**src/rtl/port_decl_pkg.sv**
```systemverilog
// Shared types for the non-ANSI port declaration checker: record kinds, error classes,
// FSM states, flag bit positions and the per-record classification helper.
package port_decl_pkg;

    typedef enum logic [1:0] {
        KIND_DIR = 2'd0,
        KIND_VAR = 2'd1,
        KIND_NET = 2'd2,
        KIND_END = 2'd3
    } decl_kind_e;

    typedef enum logic [2:0] {
        NONE        = 3'd0,
        PORT_MULTI  = 3'd1,
        VAR_MULTI   = 3'd2,
        NET_MULTI   = 3'd3,
        VAR_NET_MIX = 3'd4,
        MISSING_DIR = 3'd5,
        BAD_INDEX   = 3'd6
    } err_code_e;

    typedef enum logic [1:0] {
        IDLE  = 2'd0,
        SCAN  = 2'd1,
        FLUSH = 2'd2
    } state_e;

    localparam int FLAG_DIR = 0;
    localparam int FLAG_VAR = 1;
    localparam int FLAG_NET = 2;

    // A var/net mix outranks a plain repeat, so it is tested first.
    function automatic err_code_e classify(input decl_kind_e kind, input logic in_range,
                                           input logic [2:0] old_flags);
        err_code_e code;
        code = NONE;
        if (kind != KIND_END && !in_range) begin
            code = BAD_INDEX;
        end else begin
            case (kind)
                KIND_DIR: if (old_flags[FLAG_DIR]) code = PORT_MULTI;
                KIND_VAR: begin
                    if (old_flags[FLAG_NET])      code = VAR_NET_MIX;
                    else if (old_flags[FLAG_VAR]) code = VAR_MULTI;
                end
                KIND_NET: begin
                    if (old_flags[FLAG_VAR])      code = VAR_NET_MIX;
                    else if (old_flags[FLAG_NET]) code = NET_MULTI;
                end
                default: code = NONE;
            endcase
        end
        return code;
    endfunction

    function automatic logic [2:0] kind_mask(input decl_kind_e kind);
        logic [2:0] mask;
        mask = 3'b000;
        case (kind)
            KIND_DIR: mask[FLAG_DIR] = 1'b1;
            KIND_VAR: mask[FLAG_VAR] = 1'b1;
            KIND_NET: mask[FLAG_NET] = 1'b1;
            default:  mask = 3'b000;
        endcase
        return mask;
    endfunction

endpackage

```
**src/rtl/port_decl_table.sv**
```systemverilog
// Per-port seen-flag array {net, var, dir} with a read-old/set-new port, a synchronous
// clear, and (when PORT_DECL_CHECKER_SCAN_EN is defined) a dir-flag scan read port.
module port_decl_table
    import port_decl_pkg::*;
#(
    parameter int NUM_PORTS = 8,
    parameter int IDX_W     = 8
) (
    input  logic             clk,
    input  logic             rst,
    input  logic             clr,
    input  logic [IDX_W-1:0] upd_idx,
    input  logic             upd_en,
    input  logic [2:0]       upd_set,
`ifdef PORT_DECL_CHECKER_SCAN_EN
    input  logic [IDX_W-1:0] scan_idx,
    output logic             scan_dir,
`endif
    output logic [2:0]       old_flags
);

    logic [2:0] flags_q [NUM_PORTS];

    // Index decode by comparison so out-of-range indices simply match nothing.
    always_comb begin
        old_flags = 3'b000;
        for (int p = 0; p < NUM_PORTS; p++) begin
            if (upd_idx == IDX_W'(p)) old_flags = flags_q[p];
        end
    end

`ifdef PORT_DECL_CHECKER_SCAN_EN
    always_comb begin
        scan_dir = 1'b0;
        for (int p = 0; p < NUM_PORTS; p++) begin
            if (scan_idx == IDX_W'(p)) scan_dir = flags_q[p][FLAG_DIR];
        end
    end
`endif

    always_ff @(posedge clk) begin
        if (rst || clr) begin
            for (int p = 0; p < NUM_PORTS; p++) flags_q[p] <= 3'b000;
        end else if (upd_en) begin
            for (int p = 0; p < NUM_PORTS; p++) begin
                if (upd_idx == IDX_W'(p)) flags_q[p] <= flags_q[p] | upd_set;
            end
        end
    end

endmodule

```
**config.mk**
```make
export PLATFORM = ihp-sg13g2
export DESIGN_NAME = port_decl_table
export DESIGN_NICKNAME = d
export VERILOG_FILES = /design/src/rtl/port_decl_pkg.sv /design/src/rtl/port_decl_table.sv
export SDC_FILE = /design/constraint.sdc
export NUM_CORES = 1
export LEC_CHECK = 0
export BUFFER_PORTS_ARGS = -buffer_cell sg13g2_buf_2
export CELL_PAD_IN_SITES_DETAIL_PLACEMENT = 1
export CELL_PAD_IN_SITES_GLOBAL_PLACEMENT = 2
export CORE_AREA = 20 20 104 107
export CTS_BUF_LIST = sg13g2_buf_2
export DETAILED_ROUTE_END_ITERATION = 10
export DIE_AREA = 0 0 124 127
export GPL_ROUTABILITY_DRIVEN = 0
export PLACE_DENSITY_LB_ADDON = 0.25
export SLEW_MARGIN = 10
export SYNTH_ARGS = -nofsm -noshare
export SYNTH_HDL_FRONTEND = slang
export SYNTH_SLANG_ARGS = --single-unit
```
**constraint.sdc**
```tcl
create_clock -name clk -period 1.3 [get_ports clk]
set_input_delay 0.065 -clock clk [delete_from_list [all_inputs] [get_ports clk]]
set_output_delay 0.065 -clock clk [all_outputs]
set_load 0.01 [all_outputs]
```
==> impl_results.md, run 1 <==
* Crit path arrival time at 0.90 ns
* Routed via count at roughly 1k
* Top FF cell, synth: dfrbpq_1
* Reg2Reg Depth at 2
* Setup Buffers After CTS at 0
* Crit path max-delay family: compound AO/OA/AOI/OAI gates
* Final Cycle Share at between 70% and 80%
* Die Ht at 127 um
* Post-route DRC at 0
* Vias/cell at between 5 and 6
* Gr busiest metal: Metal2
* CTS clk-pin slew, worst paths at 0.07 ns
* Layout cell share with drive strength beyond 1 at about 14%
* Worst-path fanout max at 2
* Grt Metal2 use at 11.0%
* Critical path startpoint category: flop
* Reg2Reg Setup Slack at around 0.86 ns
* Clock Latency Late Sink at 0.21 ns
* Worst Setup End Kind: primary output
* GR Metal3 Demand/Resource at ~6.9%
* Synth top area share at 55.1%
* Total core area at between 6000 and 7000 um^2
* CTS Sinks at 24
* Max-slew violation count at 0
* Maxcap violations at 0
* Initial antenna violation count at 0
* GRT overflow at 0
* WS Path Type: reg2out
* CTS Hold Bufs at 0
* Hpwl dp at approximately 3700 um
* Resized Gates After CTS at 0
* Nets@finish at about 190
* Largest net degree at the start of global routing at 9
* Slowest-stage cell, CP: dfrbpq_1
* DRT Pass-1 Iters at 4
* Commonest cells post-synth: nand2_1 (30), o21ai_1 (26), dfrbpq_1 (24), nand4_1 (6), mux2_1 (5)
* First-pass GRT wire length at 7510 um
* Synth warn at 1
* Crit path time final at about 0.96 ns
* Clk buf depth at 2
* Design area at 2530 um^2
* Hold path depth at 3
* DR iter-0 viols at 50
* Vias in the first global route at 1164
* Cell Area, Placed at approximately 2500 um^2
* Setup TNS at 0 ns
* Metal4 wire length at about 36 um
* FMAX at about 1.0 GHz
* Most frequent cell after synthesis: nand2_1
* Unrepaired setup endpoints after global routing: false
* Number of port buffers at 17
* Clock root buffer: buf_2
* CP required at about 1.2 ns
* Rows at 22
* Synth area leader: dfrbpq_1
* Worst Max-Slew Pin Slew at 0.310 ns
* Stages on worst setup path at 5
* Hold Crit Start: upd_set[1]
* Top reg by flops: flags_q
* Top Registers: flags_q (24)
* Yosys cell types at 20
* Die X at 124 um
* Metal3 WL at 2060 um
* P_leak at between 200 and 300 nW
* Post-synthesis cell count at between 100 and 150
* Largest register FFs at 24
* Metal4 Usage GRT at 0%
* CP Buf/Inv Count at 1
* Clock Skew at 0 ns
* Synth Register Bits at 24
* WHS Endpoint: flags_q[0][10]
* Hold Vio Cnt, Final at 0
* Avg Synthesized Cell Area at about 17 um^2
* Metal2 Routed Length at about 2600 um
* Worst Hold Class: in2reg
* Relative slew slack at roughly 90%
* Post-Syn Area at 2140 um^2
* Top post-synthesis cells by area: dfrbpq_1 (55%), o21ai_1 (11%), nand2_1 (10%)
* Total track usage at ~4.3%
* Status: complete, no violations
* H-tree depth at 2
* I/O pin cnt at 18
* Final antenna-violating net count at 0
* CP max stage delay at roughly 0.20 ns
* Setup-failing EPs final at 0
* Initial core utilization at roughly 30%
* Post-Route WL at 4640 um
* Power Density at a little over 500 nW/um^2
* DIE AREA at between 15000 and 20000 um^2
* Max-fanout violation count at 0
* Worst r2r src: flags_q[1][9]
* Tap Count at 0
* Register area share after synthesis at a little under three fifths
* Num CTS Buffers at 5
* Routed wire length per instance at ~26 um
* VDD IR max at around 2600 uV
* Critical Path, Cell by Cell: mux2_1 -> a221oi_1 -> a21o_1 -> a21oi_1 -> buf_2
* Fill count at between 500 and 600
* Antenna cells at 0
* CTS tree: done
* Area Growth Syn to Fin at 18.6%
* R2R Path End: flags_q[1][9]
## stage by stage
stage                     util (%)  power, W  hold WS, ns  std cells  setup WS, ns
final                         36.5   0.00129       0.0921        176         0.337
after global routing          36.5   0.00133       0.0886        176         0.243
after CTS                     36.5   0.00130       0.0898        176         0.318
after detailed placement      35.8   0.00108        0.276        171         0.174
after global placement        35.8   0.00108        0.273        171         0.208
after floorplan                  -   0.00105        0.216        150         0.465
## worst min-delay path, cell delays in order
cell,delay (ns)
buf_2,0.06
nand4_1,0.08
o21ai_1,0.06
## report_power, final
part,internal [W],switching [W],total (W)
combinational,0.0000246,0.0000469,0.0000715
sequential,0.000988,0.0000000954,0.000989
clock,0.0000772,0.000154,0.000231
total,0.00109,0.000201,0.00129
## area by class of cell
cell class / count / area (um^2) / area share, %
multi-input combinational: 94 / 902 / 35.6
inverter: 4 / 21.8 / 0.860
sequential: 24 / 1180 / 46.4
timing repair buffer: 25 / 214 / 8.45
tie: 24 / 174 / 6.88
clock buffer: 5 / 45.4 / 1.79
## cells in the final DEF, fill, tap and decap left out
cell type / n
nand2_1: 30
o21ai_1: 26
dfrbpq_1: 24
tiehi: 24
buf_2: 23
buf_1: 7
nand4_1: 6
mux2_1: 5
inv_1: 4
a22oi_1: 4
a21oi_1: 4
a221oi_1: 3
or2_1: 3
nor2_1: 2
a21o_1: 2
nor2b_1: 2
nand3_1: 2
nand2b_1: 2
and2_1: 1
or4_2: 1
nor4_2: 1
## per-layer routing
metal | share of wire (%) | vias to the layer above
Metal5 | 0 | -
Metal4 | 0.78 | 0
Metal3 | 44 | 12
Metal2 | 55 | 471
Metal1 | - | 544
## worst max-delay path by stage
| stage | to | slack [ns] | from |
|---|---|---|---|
| final | old_flags[2] | 0.34 | flags_q[0][5] |
| after global routing | old_flags[2] | 0.24 | flags_q[0][5] |
| after CTS | old_flags[2] | 0.32 | flags_q[0][5] |
| after detailed placement | flags_q[1][2] | 0.17 | upd_idx[6] |
| after global placement | flags_q[1][8] | 0.21 | upd_idx[6] |
| after floorplan | flags_q[1][9] | 0.46 | upd_idx[6] |
## logic make-up after synthesis
| family | count (synthesis) | share of synthesized area (%) |
|---|---|---|
| buffers and inverters | 8 | 2.38 |
| muxes | 5 | 4.25 |
| other | 1 | 0.340 |
| and+or+nand+nor | 50 | 20.0 |
| DFF | 24 | 55.1 |
| AOI/OAI and AO/OA | 39 | 18.0 |
(Power assumes the default switching activity.)
==> run 2: changes to the inputs <==
- clock period: 1.3 -> 0.82 ns (I/O delays scaled with it)
==> impl_results.md, run 2 (same netlist as run 1, synthesis figures left out) <==
* Hold path depth at 4
* DIE AREA at roughly 16000 um^2
* Metal3 WL at 2210 um
* Slowest-stage cell, CP: dfrbpq_1
* WS Path Type: reg2out
* GRT overflow at 0
* Die Ht at about 130 um
* Tap Count at 0
* Critical Path, Cell by Cell: mux2_1 -> a221oi_1 -> a21o_1 -> a21oi_2 -> buf_2
* Reg2Reg Depth at 4
* Final Cycle Share at 116%
* Status: complete, but fails checks
* Critical path startpoint category: flop
* R2R Path End: flags_q[0][2]
* Crit path time final at 0.952 ns
* Initial antenna violation count at 0
* H-tree depth at 2
* Worst Max-Slew Pin Slew at ~0.19 ns
* Max-slew violation count at 0
* DR iter-0 viols at 73
* Layout cell share with drive strength beyond 1 at between 20% and 30%
* Die X at between 100 and 150 um
* Antenna cells at 0
* Cell Area, Placed at around 2700 um^2
* Top reg by flops: flags_q
* Metal2 Routed Length at ~2600 um
* Hpwl dp at 3930 um
* Largest net degree at the start of global routing at 9
* Worst r2r src: flags_q[0][2]
* Total core area at 6950 um^2
* Power Density at about 750 nW/um^2
* Fill count at 524
* Rows at 22
* Top Registers: flags_q (24)
* Post-Route WL at between 4000 and 5000 um
* Area Growth Syn to Fin at 29.3%
* Reg2Reg Setup Slack at roughly 0.26 ns
* VDD IR max at 10400 uV
* Routed via count at around 1.1k
* Failing checks: setup timing
* Metal4 wire length at roughly 37 um
* Final std cells w/o fill at about 200
* Worst-path fanout max at 2
* Hold Crit Start: upd_set[1]
* CTS Hold Bufs at 0
* Clock root buffer: buf_2
* Setup-failing EPs final at 3
* Largest register FFs at 24
* CP max stage delay at between 0.15 and 0.2 ns
* Nets@finish at between 200 and 250
* Crit path arrival time at between 0.9 and 1 ns
* Hold Vio Cnt, Final at 0
* CTS tree: done
* DRT Pass-1 Iters at 4
* Number of port buffers at 17
* Clk buf depth at 2
* First-pass GRT wire length at about 7700 um
* Initial core utilization at 30.7%
* WHS Endpoint: flags_q[1][10]
* Final Total Pwr at 0.00206 W
* Post-route DRC at 0
* FMAX at approximately 1.1 GHz
* Maxcap violations at 0
* Placed Instances at about 190
* Num CTS Buffers at 5
* Total track usage at approximately 4.5%
* Worst Setup End Kind: primary output
* Worst Hold Class: in2reg
* CTS clk-pin slew, worst paths at 0.07 ns
* Vias in the first global route at around 1.2k
* Design area at ~2800 um^2
* Final Util at 39.8%
* Commonest non-fill, non-tap cells in the layout: nand2_1 (30), buf_2 (28), o21ai_1 (26)
* I/O pin cnt at 18
* PnR worst setup slack at -0.132 ns
* Clock Latency Late Sink at about 0.2 ns
* Vias/cell at around 5.6
* P_leak at about 250 nW
* CP required at between 0.7 and 0.8 ns
* CTS Sinks at 24
* Max-fanout violation count at 0
* Most common cell after layout, fill and taps aside: nand2_1
* Relative slew slack at between 90% and 100%
* Routed wire length per instance at roughly 25 um
* Final antenna-violating net count at 0
* Unrepaired setup endpoints after global routing: true
* Clock Skew at 0 ns
[run 2: timing repair]
item	CTS	global route
setup buffers	2	1
gates resized for setup	2	2
setup endpoints to repair	3	3
pin swaps	1	2
[run 2: cell type report]
| class | instances | area, um^2 | share of cell area (%) |
|---|---|---|---|
| tie cells | 24 | 174 | 6.31 |
| multi-input cells | 94 | 913 | 33.0 |
| inverters | 4 | 21.8 | 0.788 |
| flip-flops and latches | 24 | 1180 | 42.7 |
| repair buffers | 45 | 428 | 15.5 |
| clock buffers | 5 | 45.4 | 1.64 |
[run 2: how the worst max path moves through the flow]
stage,slack (ns),to,start
5_1_grt,-0.20,old_flags[2],flags_q[0][2]
2_1_floorplan,0.009,flags_q[1][9],upd_idx[6]
6_report,-0.13,old_flags[2],flags_q[0][2]
3_3_place_gp,-0.08,flags_q[0][4],upd_idx[6]
3_5_place_dp,-0.11,flags_q[1][0],upd_idx[6]
4_1_cts,-0.13,old_flags[2],flags_q[0][2]
[run 2: critical path, delay by kind of cell, from the launching register on]
family / cells / cell delay [ns]
muxes: 1 / 0.12
AOI/OAI and AO/OA: 3 / 0.31
buffers and inverters: 1 / 0.09
DFF: 1 / 0.19
[run 2: per-layer routing]
| metal | up-vias | GRT usage (%) | share of wire, % |
|---|---|---|---|
| Metal1 | 584 | - | - |
| Metal2 | 501 | 11.6 | 54 |
| Metal3 | 13 | 7.16 | 45 |
| Metal4 | 0 | 0 | 0.76 |
| Metal5 | - | 0 | 0 |
[run 2: where the power goes]
group	switching, W	internal, W	total [W]
Combinational	0.0000774	0.0000507	0.000128
Sequential	0.000000160	0.00157	0.00157
Clock	0.000243	0.000123	0.000366
[run 2: through the flow]
stage	worst slack [ns]	hold WS [ns]	TNS, ns
finish	-0.132	0.119	-0.256
detailed placement	-0.106	0.279	-2.00
global placement	-0.0758	0.274	-1.36
CTS	-0.133	0.108	-0.293
floorplan	0.00887	0.187	0
global route	-0.204	0.108	-0.495
==> run 3: changes to the inputs <==
- clock period: 0.82 -> 0.84 ns (I/O delays scaled with it)
==> impl_results.md, run 3 (same netlist as run 1, synthesis figures left out) <==
* Status: complete, but fails checks
* Failing checks: setup timing
* Placed Instances at 187
* Clock Latency Late Sink at approximately 0.21 ns
* DR iter-0 viols at between 70 and 80
* Top Registers: flags_q (24)
* GRT overflow at 0
* Rows at 22
* Crit path time final at around 0.97 ns
* PnR worst setup slack at -0.133 ns
* Worst Setup End Kind: primary output
* Area Growth Syn to Fin at 29.9%
* Clock Skew at 0 ns
* Initial core utilization at a little under a third
* P_leak at about 250 nW
* Commonest non-fill, non-tap cells in the layout: nand2_1 (30), buf_2 (30), o21ai_1 (26)
* Vias in the first global route at 1187
* Hold Vio Cnt, Final at 0
* Gr busiest metal: Metal2
* Largest net degree at the start of global routing at 9
* Max-fanout violation count at 0
* Maxcap violations at 0
* Number of port buffers at 17
* Setup-failing EPs final at 3
* Power Density at 728 nW/um^2
* Setup TNS at -0.249 ns
* Tap Count at 0
* WHS Endpoint: flags_q[1][10]
* CTS Sinks at 24
* Post-Route WL at 4820 um
* Reg2Reg Depth at 3
* FMAX at about 1.0 GHz
* CP required at around 0.80 ns
* H-tree depth at 2
* CTS tree: done
* Worst-path fanout max at 2
* Critical path startpoint category: flop
* Initial antenna violation count at 0
* I/O pin cnt at 18
* First-pass GRT wire length at roughly 7700 um
* Layout cell share with drive strength beyond 1 at 21.9%
* Hpwl dp at just under 4000 um
* Relative slew slack at about 90%
* Final std cells w/o fill at around 200
* Final Total Pwr at between 0.002 and 0.0025 W
* Total core area at about 6900 um^2
* Worst Hold Class: in2reg
* Top reg by flops: flags_q
* Unrepaired setup endpoints after global routing: true
* Grt Metal2 use at a little under an eighth
* CTS Hold Bufs at 0
* Hold path depth at 4
* Final Cycle Share at 116%
* Hold Crit Start: upd_set[1]
* Max-slew violation count at 0
* GR Metal3 Demand/Resource at under 10%
* R2R Path End: flags_q[1][10]
* Metal4 Usage GRT at 0%
* Crit path arrival time at 0.93 ns
* Post-route DRC at 0
* DIE AREA at between 15000 and 20000 um^2
* Vias/cell at between 5 and 6
* Die X at 124 um
* Final Util at roughly 40%
* Reg2Reg Setup Slack at approximately 0.35 ns
* Worst r2r src: flags_q[1][10]
* Routed wire length per instance at roughly 25 um
* Fill count at 520
* Worst Max-Slew Pin Slew at 0.290 ns
* Antenna cells at 0
* Num CTS Buffers at 5
* Nets@finish at 213
* WS Path Type: reg2out
* Routed via count at between 1k and 1.5k
* Die Ht at about 130 um
* Largest register FFs at 24
* CTS clk-pin slew, worst paths at approximately 0.08 ns
* Final antenna-violating net count at 0
* Total track usage at between 4 and 5%
* Clock root buffer: buf_2
* Clk buf depth at 2
* DRT Pass-1 Iters at 3
* VDD IR max at 3890 uV
run 3: changes by cell type in the layout (fill, tap and decap cells not counted):
cell   before  now
buf_1      15   13
buf_4       6    5
buf_2      28   30
buf_8       1    2
run 3: worst max path at each step:
stage | startpoint | to
after floorplan | upd_idx[6] | flags_q[1][9]
after global placement | upd_idx[6] | flags_q[0][4]
after detailed placement | upd_idx[6] | flags_q[0][5]
after CTS | flags_q[1][3] | old_flags[0]
after global routing | flags_q[1][3] | old_flags[0]
final | flags_q[1][3] | old_flags[0]
run 3: metrics by stage:
stage	setup WS, ns	hold WS, ns	instance area (um^2)
after CTS	-0.151	0.0977	2770
after global placement	-0.0563	0.274	2690
after global routing	-0.202	0.0805	2770
after detailed placement	-0.0700	0.279	2690
final	-0.133	0.103	2770
after floorplan	0.0279	0.189	2300
run 3: critical path: stages (launching register included):
cell and delay (ns):
dfrbpq_2 0.21, mux2_1 0.12, a221oi_1 0.18, a21oi_1 0.11, buf_2 0.10
run 3: routing by layer:
metal   part of all wire (%)  routed length, um  vias to the layer above
Metal1                     -                  -                      582
Metal2                    55               2670                      491
Metal3                    44               2110                       10
Metal4                  0.81                 39                        0
Metal5                     0                  0                        -
run 3: what timing repair did:
action | in CTS | in global routing
setup buffers | 4 | 0
hold endpoints to repair | 0 | 0
gates resized for setup | 4 | 0
endpoints found under the setup margin | 3 | 3
pin swaps | 2 | 0
run 3: cell type report:
class / count / area, um^2 / share of cell area [%]
Sequential cell: 24 / 1180 / 42.5
Multi-Input combinational cell: 94 / 913 / 32.9
Timing Repair Buffer: 45 / 441 / 15.9
Tie cell: 24 / 174 / 6.28
Clock buffer: 5 / 45.4 / 1.64
Inverter: 4 / 21.8 / 0.785
run 3: report_power, final:
group / internal, W / switching, W / total [W]
clock: 0.000120 / 0.000244 / 0.000364
combinational: 0.0000524 / 0.0000750 / 0.000127
sequential: 0.00153 / 0.000000153 / 0.00153
total: 0.00170 / 0.000319 / 0.00202
